`src/rtl/inner_rr_arbiter.sv`:
```
// Round-robin arbiter that shares one valid/rdata/ready resource port among NUM_REQ requesters.
// Each transaction runs grant -> issue -> capture -> respond, and a timeout bounds the issue phase.
module inner_rr_arbiter #(
    parameter int NUM_REQ = 4,
    parameter int DATA_W  = 4,
    parameter int TIMEOUT = 15
) (
    input  logic               clock,
    input  logic               reset,
    input  logic [NUM_REQ-1:0] req_valid,
    output logic [NUM_REQ-1:0] req_grant,
    output logic [NUM_REQ-1:0] rsp_valid,
    output logic [DATA_W-1:0]  rsp_data,
    output logic               rsp_err,
    output logic               busy,
    output logic               res_valid,
    input  logic [DATA_W-1:0]  res_rdata,
    input  logic               res_ready
);

    localparam int PW = (NUM_REQ > 1) ? $clog2(NUM_REQ) : 1;
    localparam int TW = (TIMEOUT > 0) ? $clog2(TIMEOUT + 1) : 1;
    localparam logic [TW-1:0] TIMER_MAX = (TIMEOUT > 0) ? TW'(TIMEOUT) : {TW{1'b1}};
    localparam logic [PW-1:0] LAST_IDX  = PW'(NUM_REQ - 1);

    typedef enum logic [1:0] {
        S_IDLE  = 2'd0,
        S_ISSUE = 2'd1,
        S_DONE  = 2'd2
    } state_t;

    state_t              state_reg;
    state_t              state_next;
    logic [PW-1:0]       ptr_reg;
    logic [PW-1:0]       idx_reg;
    logic [TW-1:0]       timer_reg;
    logic [DATA_W-1:0]   rsp_data_reg;
    logic                rsp_err_reg;

    logic                pick_found;
    logic [PW-1:0]       pick_idx;
    logic [PW:0]         cand;
    logic                timeout_hit;

    // Scan ptr, ptr+1, ... modulo NUM_REQ; the extra bit avoids overflow before the wrap.
    always_comb begin
        pick_found = 1'b0;
        pick_idx   = '0;
        cand       = '0;
        for (int i = 0; i < NUM_REQ; i++) begin
            cand = {1'b0, ptr_reg} + (PW+1)'(i);
            if (cand >= (PW+1)'(NUM_REQ)) begin
                cand = cand - (PW+1)'(NUM_REQ);
            end
            if (!pick_found && req_valid[cand[PW-1:0]]) begin
                pick_found = 1'b1;
                pick_idx   = cand[PW-1:0];
            end
        end
    end

    assign timeout_hit = (TIMEOUT != 0) && (timer_reg == TIMER_MAX);

    always_ff @(posedge clock) begin
        if (reset) begin
            state_reg <= S_IDLE;
        end else begin
            state_reg <= state_next;
        end
    end

    always_comb begin
        state_next = state_reg;
        case (state_reg)
            S_IDLE:  if (pick_found) state_next = S_ISSUE;
            S_ISSUE: if (res_ready || timeout_hit) state_next = S_DONE;
            S_DONE:  state_next = S_IDLE;
            default: state_next = S_IDLE;
        endcase
    end

    // Ready has priority over the timeout, so a response on the last allowed cycle is kept.
    always_ff @(posedge clock) begin
        if (reset) begin
            ptr_reg      <= '0;
            idx_reg      <= '0;
            timer_reg    <= '0;
            rsp_data_reg <= '0;
            rsp_err_reg  <= 1'b0;
        end else begin
            case (state_reg)
                S_IDLE: begin
                    if (pick_found) begin
                        idx_reg   <= pick_idx;
                        timer_reg <= '0;
                    end
                end
                S_ISSUE: begin
                    if (res_ready) begin
                        rsp_data_reg <= res_rdata;
                        rsp_err_reg  <= 1'b0;
                    end else if (timeout_hit) begin
                        rsp_data_reg <= '0;
                        rsp_err_reg  <= 1'b1;
                    end else if (timer_reg != TIMER_MAX) begin
                        timer_reg <= timer_reg + 1'b1;
                    end
                end
                S_DONE: begin
                    ptr_reg <= (idx_reg == LAST_IDX) ? '0 : idx_reg + 1'b1;
                end
                default: begin
                    ptr_reg <= ptr_reg;
                end
            endcase
        end
    end

    generate
        for (genvar gi = 0; gi < NUM_REQ; gi++) begin : g_onehot
            assign req_grant[gi] = (state_reg == S_ISSUE || state_reg == S_DONE)
                                   && (idx_reg == PW'(gi));
            assign rsp_valid[gi] = (state_reg == S_DONE) && (idx_reg == PW'(gi));
        end
    endgenerate

    always_comb begin
        busy      = (state_reg == S_ISSUE) || (state_reg == S_DONE);
        res_valid = (state_reg == S_ISSUE);
    end

    assign rsp_data = rsp_data_reg;
    assign rsp_err  = rsp_err_reg;

endmodule

```
`config.mk`:
```
export PLATFORM = asap7
export DESIGN_NAME = inner_rr_arbiter
export DESIGN_NICKNAME = d
export VERILOG_FILES = /design/src/rtl/inner_rr_arbiter.sv
export SDC_FILE = /design/constraint.sdc
export NUM_CORES = 1
export LEC_CHECK = 0
export ABC_AREA = 1
export BUFFER_PORTS_ARGS = -buffer_cell BUFx4_ASAP7_75t_R
export CAP_MARGIN = 20
export CELL_PAD_IN_SITES_DETAIL_PLACEMENT = 2
export CELL_PAD_IN_SITES_GLOBAL_PLACEMENT = 2
export CORE_MARGIN = 1
export CORE_UTILIZATION = 36
export CORNER = BC
export CTS_CLUSTER_SIZE = 28
export DETAILED_ROUTE_END_ITERATION = 16
export PLACE_DENSITY_LB_ADDON = 0.1
export SKIP_CTS_REPAIR_TIMING = 1
export SYNTH_ARGS = -nofsm -noshare
export SYNTH_HDL_FRONTEND = slang
export SYNTH_SLANG_ARGS = --single-unit
```
`constraint.sdc`:
```
# times in ps, capacitances in fF
create_clock -name clock -period 310 [get_ports clock]
set_input_delay 77.5 -clock clock [delete_from_list [all_inputs] [get_ports clock]]
set_output_delay 77.5 -clock clock [all_outputs]
set_load 3 [all_outputs]
```
Word-level counts from Yosys, hierarchy flattened --
Cells that the tools add are included.
Cells by class: add/sub/neg operators 9, multipliers 0, divide/modulo/power cells 0, $lt $le $gt $ge 8, equality and inequality tests 12, shifts and indexed selects 0, multiplexer cells 33, bitwise operators 0, reductions and logical operators 24
Operators by type and width (count):
- two-way mux 4 bit | 6
- two-way mux 2 bit | 11
- less-than comparator 2 x 3 -> 1 bit, second input constant | 4
- logical AND 1 bit | 11
- two-way mux 1 bit | 10
- >= comparator 3 bit, second input constant | 3
- binary-select mux 1 bit (select 2 bit) | 4
- case mux 4 bit (2 select lines) | 1
- subtractor 2 x 1 -> 2 bit, second input constant | 4
- adder 2 x 2 -> 3 bit, second input constant | 2
- equality test 2 bit, second input constant | 3
- != test 2 bit, second input constant | 3
- AND reduction 2 bit | 3
- AND reduction 5 bit | 1
- adder 4 x 1 -> 4 bit, second input constant | 1
- equality test 2 x 1 -> 1 bit, second input constant | 2
- equality test 4 bit, second input constant | 1
- logical NOT 2 bit | 2
- != test 2 x 1 -> 1 bit, second input constant | 2
- != test 4 bit, second input constant | 1
- case mux 2 bit (2 select lines) | 1
- nonzero test 2 bit | 2
- adder 2 x 1 -> 3 bit, second input constant | 1
- >= comparator 2 x 3 -> 1 bit, second input constant | 1
- 3 further kinds | 6
Word-level totals: bits in registers 15, bits in latches 0, memory bits (writable) 0, ROM bits 0, bits of input ports 11, memories 0

Logic depth before layout (Yosys ltp) --
Gate-level depths: netlist of run 1.
depth after elaboration 16, depth in mapped cells 9

Worst setup path after synthesis of run 1 --
Ideal clock, no wire load.
path kind register -> output, from register state_reg[1], to output port req_grant[0], arrival 155.4 ps, data required time 232.5 ps, setup slack 77.1 ps, stages on the path, launching flop included 6, path through DFFHQNx1 -> INVx1 -> NOR2x1 -> INVx1 -> NAND2x1 -> AND3x1
Between the ends: cells in the longest elaborated chain, start to end 3, elaborated cells on any way between the ends 4, classes of those cells 2 x eq/ne; 2 x reduce/logical
Ends and longest elaborated chain:
- start, declared | line 32 | state_t state_reg;
- start signal, assigned | line 68 | state_reg <= state_next;
- equality test 2 x 1 -> 1 bit
- via res_valid | line 16 | output logic res_valid,
- logical OR 1 bit | line 121 | assign req_grant[gi] = (state_reg == S_ISSUE || state_reg == S_DONE)
- via busy | line 15 | output logic busy,
- logical AND 1 bit | line 122 | && (idx_reg == PW'(gi));
- end, declared | line 11 | output logic [NUM_REQ-1:0] req_grant,
The timed path passes the listed nets, and every way through them passes these cells.

Worst setup path after layout of run 1 --
from register state_reg[1], to output port req_grant[0]
Between the ends: cells in the longest elaborated chain, start to end 3, elaborated cells on any way between the ends 4, classes of those cells 2 x eq/ne; 2 x reduce/logical
Ends and longest elaborated chain (line):
- equality test 2 x 1 -> 1 bit / equality test 2 bit (equally long branches) | 121
- logical OR 1 bit (*) | 121
- logical AND 1 bit (*) | 122
Mark *: on every way between the ends. The rest lies on a longest branch, timed or not.

==> out/qor.yml, run 1 <==
global_route:
  grt_pass1_wl_um: 584
  grt_pass1_vias: 1299
  grt_max_degree: 10
  grt_use_total_pct: 5.932
  grt_overflow_total: 0
cts:
  clkTransAtPathRegs_ps: 20
  cts.path.max_buffers: 2
  root_buffer: "BUFx2"
  cts_sinks: 15
  numCtsBuffers: 3
  tritoncts: "built"
  insertion_delay_ps: 32
  cts_max_level: 1
critical_path:
  crit_path_end_kind: "output pin"
  critPathLaunchType: "register"
  path_cells: "INVx1 -> NOR2x1 -> INVx1 -> NAND2x1 -> AND3x1 -> BUFx4"
  max_stage_delay_ps: 49
  crit_fanout: 5
  cp_data_required_time_ps: 233
  arrival_ps: 196
  r2r.worst_path.cells: 8
  critPathMostFrequentCell: "INVx1"
  slowest_stage: "DFFHQNx1"
  worstSetupPathType: "register to output pin"
sta:
  drv_slew: 0
  rsz0062_at_grt: "no"
  min_period_ps: 273.2
  finClkSkew_ps: 2.054
  slew_headroom_pct: 75.14
  finalSetupViolCount: 0
  final_hold_viol_count: 0
  setup_tns_ps: 0
  tightest_slew_ps: 79.55
  fin_crit_sh_pct: 88.13
  holdWs_ps: 35.79
  max_freq_ghz: 3.660
floorplan:
  die_x_um: 8.725
  core_area_sq_um: 43.39
  die_area_sq_um: 76.13
  initial_core_util_pct: 37.53
  dieHeight_um: 8.725
  io_pins: 26
  rows: 24
cells_and_area:
  drive_gt1_share_pct: 31.21
  n_fill_cell: 317
  antenna_cells: 0
  fin_util_pct: 46.57
  layout.cells.non_filler: 221
  fin_area_sq_um: 20.21
  final_nets: 185
  area_delta_synth_final_pct: 24.08
power:
  cellLeakagePower_nw: 12.60
  ir_worst_vdd_uv: 1769
  power.density_nw_per_um2: 9878
route:
  num_vias: 1167
  wirelength_um: 338
  postRouteAntennaNets: 0
  post-route-drc-count: 0
  first_pass_iters: 2
  drt_iter0_drc: 9
  wl_per_cell_um: 1.529
  vias_per_cell: 5.281
placed_design:
  dpl_cell_area_sq_um: 19.92
  dp_hpwl_um: 297
  dp_cells: 217
  io_buffers: 25
  gp_congestion: 0.4919
logic_synthesis:
  synth_area_leaders: "DFFHQNx1, NOR2x1, NAND2x1, INVx1, AOI21x1"
  synth_common_cells: "INVx1, NOR2x1, NAND2x1"
  ys_async_sr_fraction_pct: 0
  synthesis.area_sq_um: 16.29
  syn_area_per_cell_sq_um: 0.1115
  ys_ff_latch: 15
  yosysSeqAreaShare_pct: 26.86
  yosysTopAreaCellShare_pct: 26.86
  yosysMostFrequentCell: "INVx1"
  ys_types: 23
  synth_flop_cell: "DFFHQNx1"
  ys_warn_count: 1
  syn_nets: 157
  synthCells: 146
  yosysTopAreaCell: "DFFHQNx1"
job:
  cap_violations: 0
run_status:
  status: "finished, final reports clean"
hold_path:
  hold_path_depth: 1
  hold_class: "register to register"
## power breakdown
group | internal (mW) | total (mW) | leakage, nW | switching, mW
Sequential | 0.0791 | 0.0847 | 2.45 | 0.00563
Combinational | 0.0314 | 0.0735 | 9.97 | 0.0421
Clock | 0.0172 | 0.0414 | 0.174 | 0.0242
Total | 0.128 | 0.200 | 12.6 | 0.0719
## worst max-delay path: cells and delay by family (launching register included)
family	cells	cell delay (ps)
flip-flops	1	49
AND/OR/NAND/NOR	3	62
buffers and inverters	3	51
## final cells by class
class	instances	area (sq um)	share of cell area (%)
clock buffers	4	0.2916	1.443
well taps	48	1.400	6.926
multi-input cells	102	10.34	51.15
flip-flops and latches	15	4.374	21.65
repair buffers	26	2.639	13.06
inverters	26	1.166	5.772
## per-stage QoR
| step | setup slack (ps) | power [mW] |
|---|---|---|
| after CTS | 35.22 | 0.2013 |
| after floorplan | 77.15 | 0.1436 |
| after detailed placement | 73.36 | 0.1618 |
| after global routing | 27.18 | 0.2066 |
| final | 36.80 | 0.1996 |
| after global placement | 79.75 | 0.1607 |
## final timing paths
check / startpoint / endpoint / slack, ps
setup / recovery: state_reg[1] / req_grant[0] / 37
hold / removal: timer_reg[3] / timer_reg[3] / 36
setup reg to reg: ptr_reg[0] / timer_reg[1] / 94
hold reg to reg: timer_reg[3] / timer_reg[3] / 36
## kinds of logic after synthesis
group / count (synthesis) / share of synthesized area [%]
compound gates: 31 / 20.14
xor+xnor: 3 / 2.954
buf+inv: 29 / 9.669
flops: 15 / 26.86
simple gates: 68 / 40.38
## metal layers
layer | track usage [%] | vias to the layer above | routed length, um
M6 | 0 | 0 | 0
M5 | 2.076 | 0 | 15
M7 | 0 | - | 0
M3 | 13.14 | 37 | 180
M2 | 11.16 | 603 | 125
M1 | - | 505 | -
M4 | 2.198 | 22 | 17
## layout by cell type, fill, tap and decap left out, drive strengths merged
master	synthesis	final
BUF	3	30
INV	26	26
NOR2	25	25
NAND2	25	25
DFFHQN	15	15
AO21	11	11
AOI21	9	9
OAI21	8	8
AND3	7	7
AND2	7	7
XNOR2	2	2
OA21	2	2
XOR2	1	1
NOR3	1	1
OR2	1	1
OR4	1	1
NAND3	1	1
OA211	1	1
No activity file was read; power rests on OpenSTA's default activity.
==> run 2: changes to the inputs <==
--- a/config.mk
+++ b/config.mk
@@ -15,7 +15,7 @@
 export CORNER = BC
 export CTS_CLUSTER_SIZE = 28
 export DETAILED_ROUTE_END_ITERATION = 16
-export PLACE_DENSITY_LB_ADDON = 0.1
+export PLACE_DENSITY = 0.83
 export SKIP_CTS_REPAIR_TIMING = 1
 export SYNTH_ARGS = -nofsm -noshare
 export SYNTH_HDL_FRONTEND = slang
==> out/qor.yml, run 2 (synthesis results as in run 1) <==
floorplan:
  initial_core_util_pct: 37.53  # unchanged
  die_x_um: 8.725  # unchanged
  die_area_sq_um: 76.13  # unchanged
  core_area_sq_um: 43.39  # unchanged
  io_pins: 26  # unchanged
  dieHeight_um: 8.725  # unchanged
  rows: 24  # unchanged
sta:
  min_period_ps: 278.6  # +5.442 ps
  setup_ws_ps: 31.36  # -5.442 ps
  finClkSkew_ps: 3.076  # +1.022 ps
  final_hold_viol_count: 0  # unchanged
  drv_slew: 0  # unchanged
  tightest_slew_ps: 118.7  # +39.19 ps
  setup_tns_ps: 0  # unchanged
  holdWs_ps: 36.88  # +1.086 ps
  max_freq_ghz: 3.589  # -2.0%
  rsz0062_at_grt: "no"
  finalSetupViolCount: 0  # unchanged
  slew_headroom_pct: 62.89  # -12 points
  fin_crit_sh_pct: 89.89  # +1.8 points
power:
  ir_worst_vdd_uv: 1909  # +7.9%
  power.density_nw_per_um2: 10760  # +9.0%
  pwr-share-seq_pct: 39.0  # -3.4 points
  swShare_pct: 33.54  # -2.5 points
  p_int_uw: 145.1  # +14%
  clkPwrFrac_pct: 27.6  # +6.9 points
  cellLeakagePower_nw: 12.64  # +0.33%
  netSwitchingPower_uw: 73.21  # +1.8%
  p_comb_share_pct: 33.4  # -3.4 points
route:
  top_layer: "M5"
  wirelength_um: 344  # +1.8%
  drt_iter0_drc: 2  # -7
  wl_per_cell_um: 1.564  # +2.2%
  num_vias: 1184  # +1.5%
  wl_m3_um: 179  # -0.56%
  wl_m2_um: 128  # +2.4%
  dr_wl_m4_um: 17  # unchanged
  first_pass_iters: 2  # unchanged
  vias_per_cell: 5.382  # +1.9%
  post-route-drc-count: 0  # unchanged
  postRouteAntennaNets: 0  # unchanged
cells_and_area:
  area_delta_synth_final_pct: 24.53
  drive_gt1_share_pct: 30.81  # -0.40 points
  antenna_cells: 0  # unchanged
  final_cell_mix: "INVx1, BUFx4, NOR2x1"
  final_nets: 184  # -0.54%
  regArea_sq_um: 4.374  # unchanged
  multiInputGateArea_sq_um: 10.34  # unchanged
  n_fill_cell: 324  # +2.2%
critical_path:
  worstSetupPathType: "register to output pin"
  r2r_setup_slack_ps: 80  # -14 ps
  crit_family: "simple AND/OR/NAND/NOR gates"
  critPathMostFrequentCell: "INVx1"
  cp_data_required_time_ps: 233  # about the same
  critPathLaunchType: "register"
  cp_num_buf_inv: 3  # unchanged
  crit_fanout: 5  # unchanged
  max_stage_delay_ps: 50  # about the same
  slowest_stage: "DFFHQNx1"
  arrival_ps: 201  # +5 ps
  path_cells: "INVx1 -> NOR2x1 -> INVx1 -> NAND2x1 -> AND3x1 -> BUFx4"
  crit_path_end_kind: "output pin"
placed_design:
  pre_cts_ws_ps: 70.58  # -2.786 ps
  dp_hpwl_um: 298.5  # +0.51%
  gp_congestion: 0.4976  # +1.2%
  io_buffers: 25  # unchanged
hold_path:
  hold_class: "register to register"
cts:
  numCtsBuffers: 3  # unchanged
  cts_max_level: 1  # unchanged
  clkTransAtPathRegs_ps: 22  # +2 ps
  insertion_delay_ps: 33  # +2 ps
  cts_sinks: 15  # unchanged
  root_buffer: "BUFx2"
  cts.path.max_buffers: 2  # unchanged
  tritoncts: "built"
global_route:
  grt_pass1_vias: 1266  # -2.5%
  grt_use_total_pct: 6.177  # +0.25 points
  grt_pass1_wl_um: 593  # +1.5%
  grt_max_degree: 13  # +3
  grt_overflow_total: 0  # unchanged
job:
  cap_violations: 0  # unchanged
run_status:
  status: "finished, final reports clean"
[run 2: changes by cell type in the layout (fill, tap and decap cells not counted)]
| cell | change |
|---|---|
| BUFx12 | +1 |
| BUFx3 | -1 |
| BUFx2 | -1 |
[run 2: area by class of cell]
cell class,instances,area share [%]
inverters,26,5.751
clock buffers,4,2.229
repair buffers,25,12.58
multi-input cells,102,50.97
well taps,48,6.902
flip-flops and latches,15,21.57
[run 2: path summary, 6_finish.rpt]
path	end	startpoint	depth (start not counted)
hold / removal	timer_reg[3]	timer_reg[3]	1
setup reg to reg	idx_reg[0]	ptr_reg[0]	7
hold reg to reg	timer_reg[3]	timer_reg[3]	1
setup / recovery	req_grant[3]	state_reg[1]	6
[run 2: per-layer routing]
| layer | vias up | track usage [%] |
|---|---|---|
| M7 | - | 0 |
| M6 | 0 | 0 |
| M5 | 0 | 2.806 |
| M4 | 21 | 1.555 |
| M3 | 37 | 13.06 |
| M2 | 623 | 12.45 |
| M1 | 503 | - |
[run 2: worst reg2reg max path, stage by stage (launching register included)]
cell      delay (ps)
DFFHQNx1          87
NOR2x1            36
NOR2x1            23
NOR2x2            14
AO21x2            26
NOR2x1            15
OAI21x1           11
OAI21x1           11
[run 2: metrics by stage]
step | area (sq um) | cells | util [%] | power (mW)
after global routing | 20.28 | 220 | 46.74 | 0.2251
final | 20.28 | 220 | 46.74 | 0.2183
after CTS | 20.28 | 220 | 46.74 | 0.2200
after global placement | 19.83 | 216 | 45.70 | 0.1605
after detailed placement | 19.83 | 216 | 45.70 | 0.1617
after floorplan | 16.29 | 146 | - | 0.1436
[run 2: power groups by stage]
stage	sequential (mW)	clock, mW	combinational [mW]
floorplan	0.0863	0	0.0573
global placement	0.0879	0	0.0726
detailed placement	0.0881	0	0.0736
CTS	0.0852	0.0609	0.0739
global route	0.0856	0.0627	0.0768
finish	0.0851	0.0602	0.0730
==> run 3: changes to the inputs <==
--- a/config.mk
+++ b/config.mk
@@ -16,7 +16,9 @@
 export CTS_CLUSTER_SIZE = 28
 export DETAILED_ROUTE_END_ITERATION = 16
 export PLACE_DENSITY = 0.83
+export RECOVER_POWER = 100
 export SKIP_CTS_REPAIR_TIMING = 1
+export SLEW_MARGIN = 10
 export SYNTH_ARGS = -nofsm -noshare
 export SYNTH_HDL_FRONTEND = slang
 export SYNTH_SLANG_ARGS = --single-unit
==> out/qor.yml, run 3 (synthesis results as in run 1) <==
run_status:
  status: "finished, final reports clean"
placed_design:
  io_buffers: 25  # unchanged
  gp_congestion: 0.4976  # unchanged
  dp_hpwl_um: 298.5  # unchanged
critical_path:
  r2r_setup_slack_ps: 47  # -32 ps
  path_cells: "INVx1 -> NOR2x1 -> INVx1 -> NAND2x1 -> AND3x1 -> BUFx4"
  cp_data_required_time_ps: 233  # about the same
  crit_cells: 6  # unchanged
  r2r.worst_path.cells: 8  # +1
  critPathLaunchType: "register"
  crit_start: "state_reg[1]"
  cp_num_buf_inv: 3  # unchanged
  crit_path_end_kind: "output pin"
  slowest_stage: "DFFHQNx1"
  arrival_ps: 201  # about the same
  reg2reg_from: "ptr_reg[0]"
  max_stage_delay_ps: 50  # about the same
  r2r-end: "timer_reg[1]"
  worstSetupPathType: "register to output pin"
  crit_family: "simple AND/OR/NAND/NOR gates"
  crit_fanout: 5  # unchanged
  crit_end: "req_grant[3]"
  critPathMostFrequentCell: "INVx1"
cts:
  numCtsBuffers: 3  # unchanged
  cts_sinks: 15  # unchanged
  root_buffer: "BUFx2"
  tritoncts: "built"
  cts_max_level: 1  # unchanged
  cts.path.max_buffers: 2  # unchanged
  clkTransAtPathRegs_ps: 22  # about the same
  insertion_delay_ps: 33  # about the same
floorplan:
  die_area_sq_um: 76.13  # unchanged
  die_x_um: 8.725  # unchanged
  dieHeight_um: 8.725  # unchanged
  io_pins: 26  # unchanged
  core_area_sq_um: 43.39  # unchanged
  rows: 24  # unchanged
  initial_core_util_pct: 37.53  # unchanged
sta:
  slew_headroom_pct: 65.39  # +2.5 points
  min_period_ps: 278.5  # -0.1514 ps
  rsz0062_at_grt: "no"
  fin_crit_sh_pct: 89.84  # about the same
  finalSetupViolCount: 0  # unchanged
  setup_tns_ps: 0  # unchanged
  drv_slew: 0  # unchanged
  final_hold_viol_count: 0  # unchanged
  max_freq_ghz: 3.591  # about the same
  finClkSkew_ps: 3.075  # -0.0007900 ps
  tightest_slew_ps: 110.7  # -8.002 ps
route:
  first_pass_iters: 2  # unchanged
  drt_iter0_drc: 2  # unchanged
  postRouteAntennaNets: 0  # unchanged
  wirelength_um: 344  # unchanged
  post-route-drc-count: 0  # unchanged
  wl_per_cell_um: 1.564  # unchanged
  vias_per_cell: 5.386  # about the same
  num_vias: 1185  # +0.084%
job:
  cap_violations: 0  # unchanged
global_route:
  grt_pass1_vias: 1266  # unchanged
  grt_pass1_wl_um: 593  # unchanged
  grt_use_total_pct: 6.177  # unchanged
  grt_max_degree: 13  # unchanged
  grt_overflow_total: 0  # unchanged
power:
  cellLeakagePower_nw: 12.52  # -0.99%
  p_total_uw: 217.1  # -0.54%
  power.density_nw_per_um2: 10760  # about the same
  ir_worst_vdd_uv: 1907  # -0.11%
hold_path:
  hold_path_depth: 1  # unchanged
  min_from: "timer_reg[3]"
  hold_class: "register to register"
cells_and_area:
  final_common_cell: "INVx1"
  final_cell_mix: "INVx1, BUFx4, NOR2x1"
  drive_gt1_share_pct: 29.07  # -1.7 points
  multiInputGateArea_sq_um: 10.26  # -0.71%
  final_nets: 184  # unchanged
  n_fill_cell: 325  # +0.31%
  area_delta_synth_final_pct: 23.90
  regArea_sq_um: 4.374  # unchanged
  antenna_cells: 0  # unchanged
[run 3: cell types whose count changed in the layout (fill, tap and decap cells not counted)]
| cell | previous run | this run |
|---|---|---|
| NAND2x2 | 5 | 4 |
| INVx1 | 25 | 26 |
| AO21x2 | 1 | 0 |
| INVx3 | 1 | 0 |
| AO21x1 | 10 | 11 |
| NAND2x1 | 20 | 21 |
[run 3: power breakdown]
part           internal (mW)  switching (mW)  leakage, nW  total, mW
logic                 0.0307          0.0412         9.71     0.0720
registers             0.0790         0.00597         2.45     0.0850
clock network         0.0348          0.0254        0.359     0.0602
[run 3: cell type report]
| cell class | count | area share (%) |
|---|---|---|
| Clock buffer | 4 | 2.240 |
| Inverter | 26 | 5.636 |
| Multi-Input combinational cell | 102 | 50.87 |
| Sequential cell | 15 | 21.68 |
| Tap cell | 48 | 6.936 |
| Timing Repair Buffer | 25 | 12.64 |
[run 3: through the flow]
step	setup WS [ps]	cells	instance area (sq um)	hold WS [ps]	util, %
2_1_floorplan	77.15	146	16.29	34.42	-
3_3_place_gp	71.86	216	19.83	35.27	45.70
3_5_place_dp	70.58	216	19.83	36.70	45.70
4_1_cts	29.85	220	20.28	37.03	46.74
5_1_grt	19.46	220	20.18	38.10	46.51
6_report	31.51	220	20.18	36.82	46.51
[run 3: metal layers]
metal	part of all wire [%]	up-vias	GRT usage [%]	wire (um)
M7	0	-	0	0
M6	0	0	0	0
M5	5.2	0	2.806	18
M4	4.7	21	1.555	16
M3	52	37	13.06	178
M2	38	624	12.45	130
M1	-	503	-	-
[run 3: worst min path at each step]
stage / end / slack, ps
after floorplan: timer_reg[3] / 34
after global placement: timer_reg[3] / 35
after detailed placement: timer_reg[3] / 37
after CTS: timer_reg[3] / 37
after global routing: timer_reg[3] / 38
final: timer_reg[3] / 37
[run 3: worst register-to-register path, delay by kind of cell, from the launching register on]
kind	cells	stage delay (ps)
DFF	1	83
AOI/OAI and AO/OA	2	31
buffers and inverters	1	46
and+or+nand+nor	5	96
